## src/rtl/frame_ram_arbiter.sv

```systemverilog
// Arbitrates the single-port image RAM between the VGA fetch path and the decryptor.
// Define ARB_STATS_EN to add the grant/stall statistics counters.
module frame_ram_arbiter #(
    parameter int ADDR_W     = 16,
    parameter int DATA_W     = 8,
    parameter int DEPTH      = 10000,
    parameter int STARVE_MAX = 8
) (
    input  logic              clk_25Mhz,
    input  logic              rst,
    input  logic              vga_req,
    input  logic [ADDR_W-1:0] vga_addr,
    output logic              vga_gnt,
    output logic              vga_valid,
    output logic [DATA_W-1:0] vga_data,
    input  logic              dec_req,
    input  logic              dec_we,
    input  logic [ADDR_W-1:0] dec_addr,
    input  logic [DATA_W-1:0] dec_wdata,
    output logic              dec_gnt,
    output logic              dec_rvalid,
    output logic [DATA_W-1:0] dec_rdata,
    output logic              dec_err,
`ifdef ARB_STATS_EN
    input  logic              stat_clr,
    output logic [15:0]       stat_vga_cnt,
    output logic [15:0]       stat_dec_cnt,
    output logic [15:0]       stat_stall_cnt,
`endif
    output logic [ADDR_W-1:0] ram_addr,
    output logic              ram_we,
    output logic [DATA_W-1:0] ram_wdata,
    input  logic [DATA_W-1:0] ram_rdata
);

    localparam int SC_W = $clog2(STARVE_MAX + 1);
    localparam logic [ADDR_W-1:0] DEPTH_A = ADDR_W'(DEPTH);
    localparam logic [SC_W-1:0]   SC_MAX  = SC_W'(STARVE_MAX);

    typedef enum logic [1:0] {IDLE, VGA_RD, DEC_RD} own_t;

    own_t              own_q, own_d;
    logic              oor_q;
    logic [SC_W-1:0]   starve_cnt;
    logic [ADDR_W-1:0] addr_q;
    logic              vga_in_range, dec_in_range, sel_in_range;

    assign vga_in_range = vga_addr < DEPTH_A;
    assign dec_in_range = dec_addr < DEPTH_A;
    assign sel_in_range = vga_gnt ? vga_in_range : dec_in_range;

    // Grants are suppressed during reset so nothing reaches the RAM.
    always_comb begin
        vga_gnt = 1'b0;
        dec_gnt = 1'b0;
        if (!rst) begin
            if (dec_req && (!vga_req || starve_cnt == SC_MAX))
                dec_gnt = 1'b1;
            else if (vga_req)
                vga_gnt = 1'b1;
        end
    end

    always_comb begin
        ram_addr  = addr_q;
        ram_we    = 1'b0;
        ram_wdata = rst ? '0 : dec_wdata;
        if (rst)
            ram_addr = '0;
        else if (vga_gnt)
            ram_addr = vga_addr;
        else if (dec_gnt) begin
            ram_addr = dec_addr;
            ram_we   = dec_we && dec_in_range;
        end
    end

    always_comb begin
        own_d = IDLE;
        if (vga_gnt)
            own_d = VGA_RD;
        else if (dec_gnt && !dec_we)
            own_d = DEC_RD;
    end

    always_ff @(posedge clk_25Mhz) begin
        if (rst) begin
            own_q      <= IDLE;
            oor_q      <= 1'b0;
            addr_q     <= '0;
            starve_cnt <= '0;
            dec_err    <= 1'b0;
        end else begin
            own_q   <= own_d;
            oor_q   <= !sel_in_range;
            dec_err <= dec_gnt && !dec_in_range;
            if (vga_gnt || dec_gnt)
                addr_q <= ram_addr;
            if (!dec_req || dec_gnt)
                starve_cnt <= '0;
            else if (starve_cnt != SC_MAX)
                starve_cnt <= starve_cnt + 1'b1;
        end
    end

    // Second return stage: capture RAM data for the owner recorded one cycle earlier.
    always_ff @(posedge clk_25Mhz) begin
        if (rst) begin
            vga_valid  <= 1'b0;
            dec_rvalid <= 1'b0;
            vga_data   <= '0;
            dec_rdata  <= '0;
        end else begin
            vga_valid  <= own_q == VGA_RD;
            dec_rvalid <= own_q == DEC_RD;
            if (own_q == VGA_RD)
                vga_data <= oor_q ? '0 : ram_rdata;
            if (own_q == DEC_RD)
                dec_rdata <= oor_q ? '0 : ram_rdata;
        end
    end

`ifdef ARB_STATS_EN
    always_ff @(posedge clk_25Mhz) begin
        if (rst || stat_clr) begin
            stat_vga_cnt   <= '0;
            stat_dec_cnt   <= '0;
            stat_stall_cnt <= '0;
        end else begin
            if (vga_gnt && stat_vga_cnt != 16'hFFFF)
                stat_vga_cnt <= stat_vga_cnt + 16'd1;
            if (dec_gnt && stat_dec_cnt != 16'hFFFF)
                stat_dec_cnt <= stat_dec_cnt + 16'd1;
            if (dec_req && !dec_gnt && stat_stall_cnt != 16'hFFFF)
                stat_stall_cnt <= stat_stall_cnt + 16'd1;
        end
    end
`endif

endmodule
```

## config.mk

```make
export PLATFORM = ihp-sg13g2
export DESIGN_NAME = frame_ram_arbiter
export DESIGN_NICKNAME = d
export VERILOG_FILES = /design/src/rtl/frame_ram_arbiter.sv
export SDC_FILE = /design/constraint.sdc
export NUM_CORES = 1
export LEC_CHECK = 0
export ABC_AREA = 1
export BUFFER_PORTS_ARGS = -buffer_cell sg13g2_buf_2
export CORE_ASPECT_RATIO = 1.1
export CORE_MARGIN = 20
export CORE_UTILIZATION = 53
export DETAILED_ROUTE_END_ITERATION = 8
export GPL_ROUTABILITY_DRIVEN = 0
export PLACE_DENSITY = 0.87
export REMOVE_ABC_BUFFERS = 1
export SYNTH_ARGS = -nofsm -noshare
export SYNTH_HDL_FRONTEND = slang
export SYNTH_SLANG_ARGS = --single-unit
export TNS_END_PERCENT = 30
```

## constraint.sdc

```tcl
create_clock -name clk_25Mhz -period 3.2 [get_ports clk_25Mhz]
set_clock_uncertainty 0.05 [all_clocks]
set_input_delay 0.64 -clock clk_25Mhz [delete_from_list [all_inputs] [get_ports clk_25Mhz]]
set_output_delay 0.64 -clock clk_25Mhz [all_outputs]
set_load 0.05 [all_outputs]
```

; ---- After elaboration in Yosys (flattened, before gate mapping)
; Cells that the tools add are included.
[totals]
regBits = 42
input_bits = 53
out_inout_bits = 46
elab_cells = 47
[op_classes]
addsub = 1
n_lt_le_gt_ge = 2
eq_ne = 4
mux = 16
n_reduce_logical = 14
[ops]
columns = op, count
row1 = $mux 16, 3
row2 = $lt 16x14->1 const B, 2
row3 = $mux 8, 2
row4 = $mux 1, 10
row5 = $logic_not 1->1, 5
row6 = $add 4x1->4 const B, 1
row7 = $eq 4x4->1 const B, 1
row8 = $logic_and 1x1->1, 4
row9 = $ne 4x4->1 const B, 1
row10 = $reduce_or 2->1, 2
row11 = $logic_or 1x1->1, 3
row12 = $eq 2x1->1 const B, 1
row13 = $eq 2x2->1 const B, 1
row14 = $mux 2, 1

; ---- Depth between registers and ports, before layout
; Gate-level depths: netlist of the first run.
[depth]
ltp_word = 8
mapped_depth = 10

; ---- Worst setup path before layout of the first run
; OpenSTA, ideal clock, no wires.
[synth_path]
path_type = input to output
from = in dec_req
to = out ram_addr[15]
arrival_time_ps = 1558
slack_ps = 952
cell_stages = 5
n_path_buf = 0
cell_sequence = nor2b_1 -> nand2_1 -> inv_1 -> nor2_1 -> o21ai_1
[synth_via]
elab_chain_cells = 6
elab_cells_between_ends = 8
cone_classes = mux (7) / reduce/logical (1)
[synth_lines]
columns = item, line_no
row1 = "start, declared", 16  ; input logic dec_req,
row2 = $logic_and 1x1->1, 57  ; if (dec_req && (!vga_req || starve_cnt == SC_MAX))
row3 = $mux 1, 57
row4 = $mux 1, 56  ; if (!rst) begin
row5 = net dec_gnt, 20  ; output logic dec_gnt,
row6 = $mux 16, 72  ; else if (dec_gnt) begin
row7 = $mux 16, 70  ; else if (vga_gnt)
row8 = $mux 16, 68  ; if (rst)
row9 = "end, declared", 30  ; output logic [ADDR_W-1:0] ram_addr,
; The timed path passes the listed nets, and every way through them passes these cells.

; ---- Worst setup path after layout of the first run
[layout_path]
from = in dec_req
to = out ram_addr[10]
[layout_via]
elab_chain_cells = 6
elab_cells_between_ends = 8
cone_classes = mux (7) / reduce/logical (1)
[layout_lines]
columns = item, line_no
row1 = $logic_and 1x1->1 *, 57
row2 = $mux 1, 57
row3 = $mux 1, 56
row4 = $mux 16, 72
row5 = $mux 16 *, 70
row6 = $mux 16 *, 68
; Mark *: on every way between the ends. The rest lies on a longest branch, timed or not.

==> summary.txt, run 1 <==
Outcome
  – Outcome: completed

Clocking
  – CTS sink count: 42
  – Post_cts resized: 0
  – Clock latency on the worst-skew pair: 0.22 ns
  – Num CTS Buffers: 9
  – CTS clk-pin slew, worst paths: around 0.040 ns
  – CTS tree: done
  – Max clock buf depth: 2
  – CTS root buffer: buf_4
  – # hold bufs at CTS: 0
  – H-tree Lvls: 3
  – Postcts setup bufs: 0

Route
  – Final WL: between 8000 and 9000 um
  – DR vias: approximately 2100
  – DR iter-0 viols: roughly 110
  – Metal3 Wirelength: 3750 um
  – Drc violations: 0
  – WL Metal2: 4680 um
  – Antenna Violating Nets Remaining: 0
  – DR vias/cell: 4.86
  – Routed WL per cell: about 20 um
  – Top Layer Used: Metal5
  – First-pass DRT Iterations: 4
  – Metal4 WL post-DR: 246 um

Timing
  – Headroom to the max-slew limit: 93.2%
  – Max-fanout violation count: 0
  – Setup TNS: 0 ns
  – Final slew viol count: 0
  – Final Critical Period: between 2 and 2.5 ns
  – Peak Freq: 0.418 GHz
  – Slew @ Worst Pin: about 0.17 ns
  – Final Hold Viols: 0
  – Final worst slack: between 0.8 and 0.9 ns
  – Fin crit share: between 70 and 80%
  – RSZ-0062 raised after global routing: false
  – Setup violators final: 0
  – Hold slack: 0.241 ns

Synthesis
  – Register bit count reported by yosys: 42
  – Synthesized area per cell: roughly 15 sq um
  – Yosys top cell area share: around 52%
  – Mapped Area: a little under 4000 sq um
  – Top post-synthesis cells by area: dfrbpq_1 52%, o21ai_1 11%, nand2_1 8.9%
  – Synth Warn #: 1
  – Yosys cell types: 21
  – Primary FF master, synth: dfrbpq_1
  – Register area share after synthesis: 52.4%
  – Synth area leader: dfrbpq_1
  – Mapped Cells: between 200 and 300

Worst setup path
  – Largest fanout on the critical path: 8
  – Highest-delay cell along the critical path: buf_1
  – Setup slack, reg-to-reg: roughly 1.9 ns
  – Most frequent CP cell: buf_2
  – Critical path's top delay family: buffers and inverters
  – Critical path endpoint category: output port
  – Worst path depth: 9
  – Register-to-Register Path Depth: 8
  – Worst Path Required: ~2.5 ns
  – Worst Path Arrival: around 1.7 ns
  – Critical R2R Capture: addr_q[11]
  – R2r startpoint: starve_cnt[0]
  – Critical path launch point type: input port
  – Worst-path cell chain: buf_2, nand3_1, nand2_2, inv_4, nor2_2, buf_1, nand2_1, o21ai_1, buf_2
  – Crit-path max cell delay: ~0.22 ns
  – Buf+Inv Stages, Crit Path: 4
  – Worst Setup SP: dec_req
  – Crit path kind: input port to output port

Global routing
  – Vias in the first global route: 2114
  – Initial antenna violation count: 0
  – First-pass GRT wire length: 13300 um
  – GRT Total Usage: 7.67%
  – Largest net degree at the start of global routing: 9
  – Gr ovfl total: 0

Floorplan
  – Chip height: approximately 130 um
  – Core area: 7090 sq um
  – I/O pin total: between 90 and 100
  – Site Rows: 23
  – # Taps: 0
  – Starting Density: a little under three fifths
  – DIE WIDTH: 122 um
  – Die ar.: roughly 16000 sq um

Placement
  – Placed Instances: about 410
  – Hpwl dp: 7380 um
  – Port Buffer Count: 98
  – Pre-CTS setup slack: roughly 0.8 ns

Final layout
  – Share of layout cells above drive strength 1: between 20% and 30%
  – Most common cell after layout, fill and taps aside: buf_2
  – P&R area growth vs syn: 35.2%
  – Antenna cells: 0
  – Layout Cells excl Fill: roughly 430
  – Fin nets: ~480
  – Most frequent cells in the layout: 98 x buf_2, 48 x nand2_1, 47 x o21ai_1, 42 x dfrbpq_1, 42 x tiehi
  – Filler cells: around 350

Power
  – Power per Cell Area: 218 nW/um^2
  – Max IR drop VDD: 3.70 mV
  – LEAKAGE: ~140 nW

Min path
  – WHS Endpoint: vga_data[0]
  – Hold Crit Class: flip-flop to flip-flop
  – Hold Path Cell Cnt: 2
  – Worst Min Path Start: vga_data[0]

Run
  – Max Cap Viol: 0
layout make-up:
class	count	area (sq um)	area share, %
multi-input cells	195	1660	31.2
flip-flops and latches	42	2060	38.8
clock inverters	6	32.7	0.615
tie cells	42	305	5.74
inverters	22	127	2.39
clock buffers	9	131	2.46
repair buffers	113	998	18.8
synth_stat cells (2+ instances only):
cell type / number
nand2_1: 48
o21ai_1: 47
dfrbpq_1: 42
nor2_1: 31
inv_1: 20
a21oi_1: 16
nor2b_1: 16
nand2b_1: 14
nand2_2: 10
nand3_1: 5
buf_1: 4
nor2_2: 4
nor3_1: 2
logic make-up after synthesis:
group | share of synthesized area [%]
AOI/OAI and AO/OA | 14.6
and+or+nand+nor | 27.3
xor gates and xnor gates | 0.370
DFF | 52.4
other | 0.185
buffers and inverters | 5.18
state kept, by name (all words and copies together) (netlist names):
name        flops
own_q           2
oor_q           1
dec_err         1
vga_valid       1
dec_rvalid      1
dec_rdata       8
vga_data        8
starve_cnt      4
addr_q         16
worst reg2reg max path: stages, from the launching register on:
cell and delay [ns]:
dfrbpq_1 0.20, nor2_2 0.09, nand3_1 0.11, nand2_2 0.08, inv_4 0.04, nor2_2 0.15, buf_1 0.22, nand2_1 0.11
o21ai_1 0.11
how the worst max path moves through the flow:
stage,to,slack [ns]
after global placement,ram_addr[11],0.88
after detailed placement,ram_addr[10],0.82
after floorplan,ram_addr[15],0.40
after CTS,ram_addr[10],0.81
final,ram_addr[10],0.81
after global routing,ram_addr[11],0.67
stage by stage:
stage / area (sq um) / total power, mW / utilization [%]
final: 5310 / 1.16 / 74.8
after global routing: 5310 / 1.20 / 74.8
after CTS: 5310 / 1.17 / 74.8
after detailed placement: 5140 / 0.940 / 72.5
after global placement: 5140 / 0.936 / 72.5
after floorplan: 4150 / 0.872 / -
metal layers:
| metal | vias up | GRT usage (%) |
|---|---|---|
| Metal5 | - | 0 |
| Metal2 | 878 | 19.1 |
| Metal1 | 1166 | - |
| Metal4 | 2 | 0.314 |
| Metal3 | 38 | 11.9 |
report_power, final:
part           internal [mW]  switching, mW
registers              0.743        0.00672
clock network          0.109          0.116
logic                 0.0611          0.121
total                  0.913          0.244
No activity file was read; power rests on OpenSTA's default activity.
==> run 2: changes to the inputs <==
Settings changed: CORE_UTILIZATION 53 to 45, PLACE_DENSITY 0.87 to 0.78.
Clock period 3.2 ns to 2.1 ns, I/O delays scaled along.
==> run 2 against run 1 <==
Compared with the run above: routed wire length is 0.80% higher; hold slack worse by 0.0032 ns; combinational power is 53% higher; power is 53% higher; clock power is 56% higher; flip-flop and latch count stayed put; critical path depth stayed put; sequential share of layout area is 0.15 points lower; critical path type unchanged.
==> summary.txt, run 2 (same netlist as run 1, synthesis figures left out) <==
Clocking
  – CTS root buffer: buf_4 (unchanged)
  – CTS sink count: 42 (unchanged)
  – Max clock buf depth: 2 (unchanged)
  – Num CTS Buffers: 9 (unchanged)
  – Clock latency on the worst-skew pair: 0.23 ns (was 0.22 ns)
  – CTS tree: done (unchanged)
  – H-tree Lvls: 3 (unchanged)
  – CTS clk-pin slew, worst paths: 0.05 ns (was 0.04 ns)

Global routing
  – Metal2 usage: 16.9% (was 19.1%)
  – Gr ovfl total: 0 (unchanged)
  – GRT Total Usage: 6.89% (was 7.67%)
  – First-pass GRT wire length: 13400 um (was 13300 um)
  – Largest net degree at the start of global routing: 9 (unchanged)
  – Top Usage Layer GRT: Metal2 (unchanged)
  – Initial antenna violation count: 0 (unchanged)
  – Metal4 global-route usage: 0% (was 0.314%)
  – Vias in the first global route: 2154 (was 2114)
  – GR Util Metal3: 11.2% (was 11.9%)

Power
  – Int Pwr: 1.39 mW (was 913 uW)
  – Power per Cell Area: 333 nW/um^2 (was 218 nW/um^2)
  – Comb power frac: 15.7% (was 15.8%)
  – Clk network pwr share: 19.8% (was 19.4%)
  – Seq pwr share: 64.4% (was 64.8%)
  – Max IR drop VDD: 11.5 mV (was 3.70 mV)
  – Switching part of the total: 21.4% (was 21.1%)
  – Power Total: 1.77 mW (was 1.16 mW)
  – LEAKAGE: 213 nW (was 140 nW)
  – Net Sw Power: 378 uW (was 244 uW)

Final layout
  – Max FFs per register: 16 (unchanged)
  – Final Core Density: 63.5% (was 74.8%)
  – Most flop-heavy register: addr_q (unchanged)
  – Most common cell after layout, fill and taps aside: buf_2 (unchanged)
  – Most frequent cells in the layout: 98 x buf_2, 47 x nand2_1, 47 x o21ai_1, 42 x dfrbpq_1, 42 x tiehi (was 98 x buf_2, 48 x nand2_1, 47 x o21ai_1, 42 x dfrbpq_1, 42 x tiehi)
  – Top Registers: addr_q (16), dec_rdata (8), vga_data (8) (unchanged)
  – Final instance area: 5330 sq um (was 5310 sq um)
  – Share of layout cells above drive strength 1: 29.1% (was 28.7%)
  – Filler cells: 488 (was 347)
  – Antenna cells: 0 (unchanged)
  – P&R area growth vs syn: 35.7% (was 35.2%)
  – Fin nets: 478 (unchanged)

Timing
  – RSZ-0062 raised after global routing: false (unchanged)
  – Fin crit share: 91.0%
  – Max-fanout violation count: 0 (unchanged)
  – Final slew viol count: 0 (unchanged)
  – Slew @ Worst Pin: 0.211 ns (was 0.171 ns)
  – Peak Freq: around 0.52 GHz
  – Headroom to the max-slew limit: 91.6% (was 93.2%)
  – Final Critical Period: between 1.5 and 2 ns
  – Setup violators final: 0 (unchanged)
  – Final Hold Viols: 0 (unchanged)

Worst setup path
  – Worst Path Required: 1.63 ns (was 2.51 ns)
  – Largest fanout on the critical path: 8 (unchanged)
  – Critical path endpoint category: output port (unchanged)
  – Crit path kind: input port to output port (unchanged)
  – Critical path launch point type: input port (unchanged)
  – Worst Path Arrival: 1.44 ns (was 1.70 ns)

Route
  – First-pass DRT Iterations: 4 (unchanged)
  – DR iter-0 viols: 71 (was 105)
  – Drc violations: 0 (unchanged)
  – DR vias: 2019 (was 2084)
  – DR vias/cell: 4.71 (was 4.86)
  – Antenna Violating Nets Remaining: 0 (unchanged)
  – Final WL: 8780 um (was 8710 um)
  – Routed WL per cell: 20.5 um (was 20.3 um)

Placement
  – Hpwl dp: 7430 um (was 7380 um)
  – Placed Area: 5160 sq um (was 5140 sq um)
  – Port Buffer Count: 98 (unchanged)

Floorplan
  – Die ar.: 17800 sq um (was 15900 sq um)
  – DIE WIDTH: 129 um (was 122 um)
  – I/O pin total: 99 (unchanged)
  – Site Rows: 25 (was 23)
  – Core area: 8390 sq um (was 7090 sq um)
  – # Taps: 0 (unchanged)
  – Starting Density: 46.8% (was 55.3%)
  – Chip height: 138 um (was 130 um)

Outcome
  – Outcome: completed (unchanged)

Min path
  – Hold Crit Class: flip-flop to flip-flop (unchanged)

Run
  – Max Cap Viol: 0 (unchanged)
-- run 2: cell count changes in the layout (fill, tap and decap cells not counted) --
cell     before  now
buf_1        15   14
buf_8         0    1
nand2_1      48   47
nand2_2      10   11
-- run 2: power groups by stage --
stage          registers, mW  clock network (mW)  logic, mW
2_1_floorplan           1.18                   0      0.150
3_3_place_gp            1.15                   0      0.275
3_5_place_dp            1.16                   0      0.279
4_1_cts                 1.14               0.364      0.279
5_1_grt                 1.14               0.398      0.303
6_report                1.14               0.351      0.279
-- run 2: layout make-up --
| type | count | area, sq um | area share (%) |
|---|---|---|---|
| tie | 42 | 305 | 5.72 |
| clock buffer | 9 | 131 | 2.45 |
| inverter | 22 | 127 | 2.38 |
| clock inverter | 6 | 32.7 | 0.613 |
| sequential | 42 | 2060 | 38.6 |
| multi-input combinational | 195 | 1660 | 31.2 |
| timing repair buffer | 113 | 1010 | 19.0 |
-- run 2: timing repair --
| action | 4_1_cts | 5_1_grt |
|---|---|---|
| hold endpoints to repair | 0 | 0 |
| setup buffers | 0 | 0 |
| resized for setup | 0 | 1 |
| endpoints found under the setup margin | 0 | 1 |
| hold buffers | 0 | 0 |
-- run 2: metal layers --
layer | wire (um) | up-vias
Metal1 | - | 1165
Metal3 | 3940 | 19
Metal2 | 4730 | 835
Metal4 | 116 | 0
Metal5 | 0 | -
-- run 2: stage by stage --
| stage | instances | TNS, ns | worst slack (ns) | hold WS (ns) |
|---|---|---|---|---|
| 3_3_place_gp | 414 | 0 | 0.218 | 0.221 |
| 4_1_cts | 429 | 0 | 0.166 | 0.240 |
| 2_1_floorplan | 301 | -0.710 | -0.255 | 0.207 |
| 5_1_grt | 429 | 0 | 0.0450 | 0.241 |
| 3_5_place_dp | 414 | 0 | 0.188 | 0.226 |
| 6_report | 429 | 0 | 0.189 | 0.237 |
-- run 2: final timing paths --
path | startpoint | endpoint | slack, ns | depth (start not counted)
worst max-delay path | rst | ram_addr[5] | 0.19 | 9
worst min-delay path | starve_cnt[0] | starve_cnt[0] | 0.24 | 1
worst max register to register | starve_cnt[0] | addr_q[3] | 0.91 | 8
worst min register to register | starve_cnt[0] | starve_cnt[0] | 0.24 | 1
-- run 2: critical path, stage by stage --
cell and delay [ns]:
buf_2 0.10, nor2b_1 0.08, nand2_2 0.10, inv_4 0.05
buf_1 0.15, buf_1 0.20, nand2_1 0.12, o21ai_1 0.06
buf_2 0.17
==> run 3: changes to the inputs <==
==> constraint.sdc (replaced) <==
create_clock -name clk_25Mhz -period 2.1 [get_ports clk_25Mhz]
set_clock_uncertainty 0.05 [all_clocks]
set_input_delay 0 -clock clk_25Mhz [delete_from_list [all_inputs] [get_ports clk_25Mhz]]
set_output_delay 0 -clock clk_25Mhz [all_outputs]
set_load 0.05 [all_outputs]
==> run 3 against run 2 <==
Compared with the run above: highest routed layer is now Metal5; global-route usage increased by 0.67 points; largest power group unchanged; register-to-register slack got worse by 0.52 ns; via count increased by 16%; non-clock buffer count increased by 39; combinational power increased by 20%; critical endpoint is now addr_q[13]; hold slack got worse by 0.23 ns; clock power about the same; power increased by 3.3%.
==> summary.txt, run 3 (same netlist as run 1, synthesis figures left out) <==
Outcome
  – Outcome: completed (unchanged)

Floorplan
  – Core area: 8390 sq um (unchanged)
  – Die ar.: 17800 sq um (unchanged)
  – I/O pin total: 99 (unchanged)
  – DIE WIDTH: 129 um (unchanged)
  – Chip height: 138 um (unchanged)
  – # Taps: 0 (unchanged)
  – Site Rows: 25 (unchanged)
  – Starting Density: 46.8% (unchanged)

Worst setup path
  – Critical path launch point type: flip-flop (was input port)
  – Largest fanout on the critical path: 8 (unchanged)
  – Crit path kind: flip-flop to flip-flop (was input port to output port)
  – R2r startpoint: starve_cnt[0] (unchanged)
  – Setup slack, reg-to-reg: 0.39 ns (was 0.91 ns)
  – Critical R2R Capture: addr_q[13] (was addr_q[3])
  – Worst Path Arrival: 1.77 ns (was 1.44 ns)
  – Critical path endpoint category: flip-flop (was output port)
  – Worst Path Required: 2.16 ns (was 1.63 ns)
  – Register-to-Register Path Depth: 10 (was 8)

Route
  – Routed WL per cell: 20.6 um (was 20.5 um)
  – DR vias/cell: 5.00 (was 4.71)
  – First-pass DRT Iterations: 4 (unchanged)
  – DR vias: 2339 (was 2019)
  – Final WL: 9640 um (was 8780 um)
  – DR iter-0 viols: 161 (was 71)
  – Drc violations: 0 (unchanged)
  – Antenna Violating Nets Remaining: 0 (unchanged)

Final layout
  – Most flop-heavy register: addr_q (unchanged)
  – Register area: 2060 sq um (unchanged)
  – Most common cell after layout, fill and taps aside: buf_2 (unchanged)
  – Top Registers: addr_q (16), dec_rdata (8), vga_data (8) (unchanged)
  – Layout Cells excl Fill: 468 (was 429)
  – Most frequent cells in the layout: 98 x buf_2, 48 x nand2_1, 47 x o21ai_1, 42 x dfrbpq_1, 42 x tiehi (was 98 x buf_2, 47 x nand2_1, 47 x o21ai_1, 42 x dfrbpq_1, 42 x tiehi)
  – Share of layout cells above drive strength 1: 26.3% (was 29.1%)
  – Filler cells: 397 (was 488)
  – Max FFs per register: 16 (unchanged)
  – Fin nets: 517 (was 478)
  – Area of the multi-input gates: 1660 sq um (about the same)
  – Antenna cells: 0 (unchanged)
  – P&R area growth vs syn: 51.5% (was 35.7%)
  – Final Core Density: 70.8% (was 63.5%)
  – Final instance area: 5940 sq um (was 5330 sq um)

Timing
  – Peak Freq: 0.586 GHz (was 0.523 GHz)
  – RSZ-0062 raised after global routing: false (unchanged)
  – Fin crit share: 81.2% (was 91.0%)
  – Setup TNS: 0 ns (unchanged)
  – Setup violators final: 0 (unchanged)
  – Headroom to the max-slew limit: 90.7% (was 91.6%)
  – Final Critical Period: 1.71 ns (was 1.91 ns)
  – Slew @ Worst Pin: 0.234 ns (was 0.211 ns)
  – Final Hold Viols: 0 (unchanged)
  – Final slew viol count: 0 (unchanged)
  – Max-fanout violation count: 0 (unchanged)

Clocking
  – # hold bufs at CTS: 39 (was 0)
  – CTS tree: done (unchanged)
  – Num CTS Buffers: 9 (unchanged)
  – Max clock buf depth: 2 (unchanged)
  – CTS sink count: 42 (unchanged)
  – H-tree Lvls: 3 (unchanged)
  – CTS root buffer: buf_4 (unchanged)
  – Clock latency on the worst-skew pair: 0.23 ns (about the same)
  – CTS clk-pin slew, worst paths: 0.04 ns (was 0.05 ns)
  – Post_cts resized: 0 (unchanged)
  – Postcts setup bufs: 0 (unchanged)

Min path
  – WHS Endpoint: vga_data[7] (was starve_cnt[0])
  – Worst Min Path Start: ram_rdata[7] (was starve_cnt[0])
  – Hold Path Cell Cnt: 4 (was 1)
  – Hold Crit Class: input port to flip-flop (was flip-flop to flip-flop)

Run
  – Max Cap Viol: 0 (unchanged)

Power
  – Max IR drop VDD: 3.78 mV (was 11.5 mV)
  – LEAKAGE: 199 nW (was 213 nW)
  – Power per Cell Area: 308 nW/um^2 (was 333 nW/um^2)

Placement
  – Placed Instances: 414 (unchanged)
  – Placed Area: 5140 sq um (was 5160 sq um)
  – Port Buffer Count: 98 (unchanged)
  – Hpwl dp: 7260 um (was 7430 um)

Global routing
  – Gr ovfl total: 0 (unchanged)
  – Initial antenna violation count: 0 (unchanged)
  – GRT Total Usage: 7.56% (was 6.89%)
  – Vias in the first global route: 2338 (was 2154)
  – Largest net degree at the start of global routing: 9 (unchanged)
  – First-pass GRT wire length: 14800 um (was 13400 um)
[run 3: worst max path at each step]
| stage | slack [ns] | endpoint | from |
|---|---|---|---|
| final | 0.39 | addr_q[13] | starve_cnt[0] |
| after global routing | 0.25 | addr_q[13] | starve_cnt[3] |
| after CTS | 0.41 | addr_q[11] | starve_cnt[0] |
| after detailed placement | 0.74 | ram_addr[11] | starve_cnt[0] |
| after global placement | 0.82 | ram_addr[11] | starve_cnt[0] |
| after floorplan | 0.35 | ram_addr[15] | starve_cnt[0] |
[run 3: worst max-delay path, stage by stage (launching register included)]
cell and delay [ns]:
dfrbpq_1 0.20, nor2_2 0.08, nand2_1 0.08, nand2_1 0.04, nand2_1 0.16, buf_1 0.18
buf_1 0.16, nand2b_1 0.07, nand2_1 0.08, o21ai_1 0.11, dlygate4sd3_1 0.39
[run 3: final cells by class]
type / count / area share, %
Multi-Input combinational cell: 195 / 27.9
Tie cell: 42 / 5.13
Timing Repair Buffer: 152 / 27.5
Clock inverter: 6 / 0.549
Sequential cell: 42 / 34.6
Clock buffer: 9 / 2.20
Inverter: 22 / 2.14
[run 3: metrics by stage]
step	hold slack (ns)	power [mW]	setup slack [ns]
after global placement	0.0868	1.43	0.817
after global routing	0.00127	1.90	0.248
after floorplan	0.00585	1.33	0.353
after CTS	0.00350	1.84	0.407
after detailed placement	0.0843	1.43	0.745
final	0.0103	1.83	0.394
[run 3: power breakdown]
part / switching [mW] / internal, mW
Sequential: 0.0101 / 1.13
Combinational: 0.194 / 0.141
Clock: 0.187 / 0.166
[run 3: routing by layer]
layer / track usage [%] / vias to the layer above / wire length (um)
Metal5: 0 / - / 1
Metal3: 11.4 / 80 / 4180
Metal2: 19.7 / 1011 / 5140
Metal4: 0 / 2 / 330
Metal1: - / 1246 / -
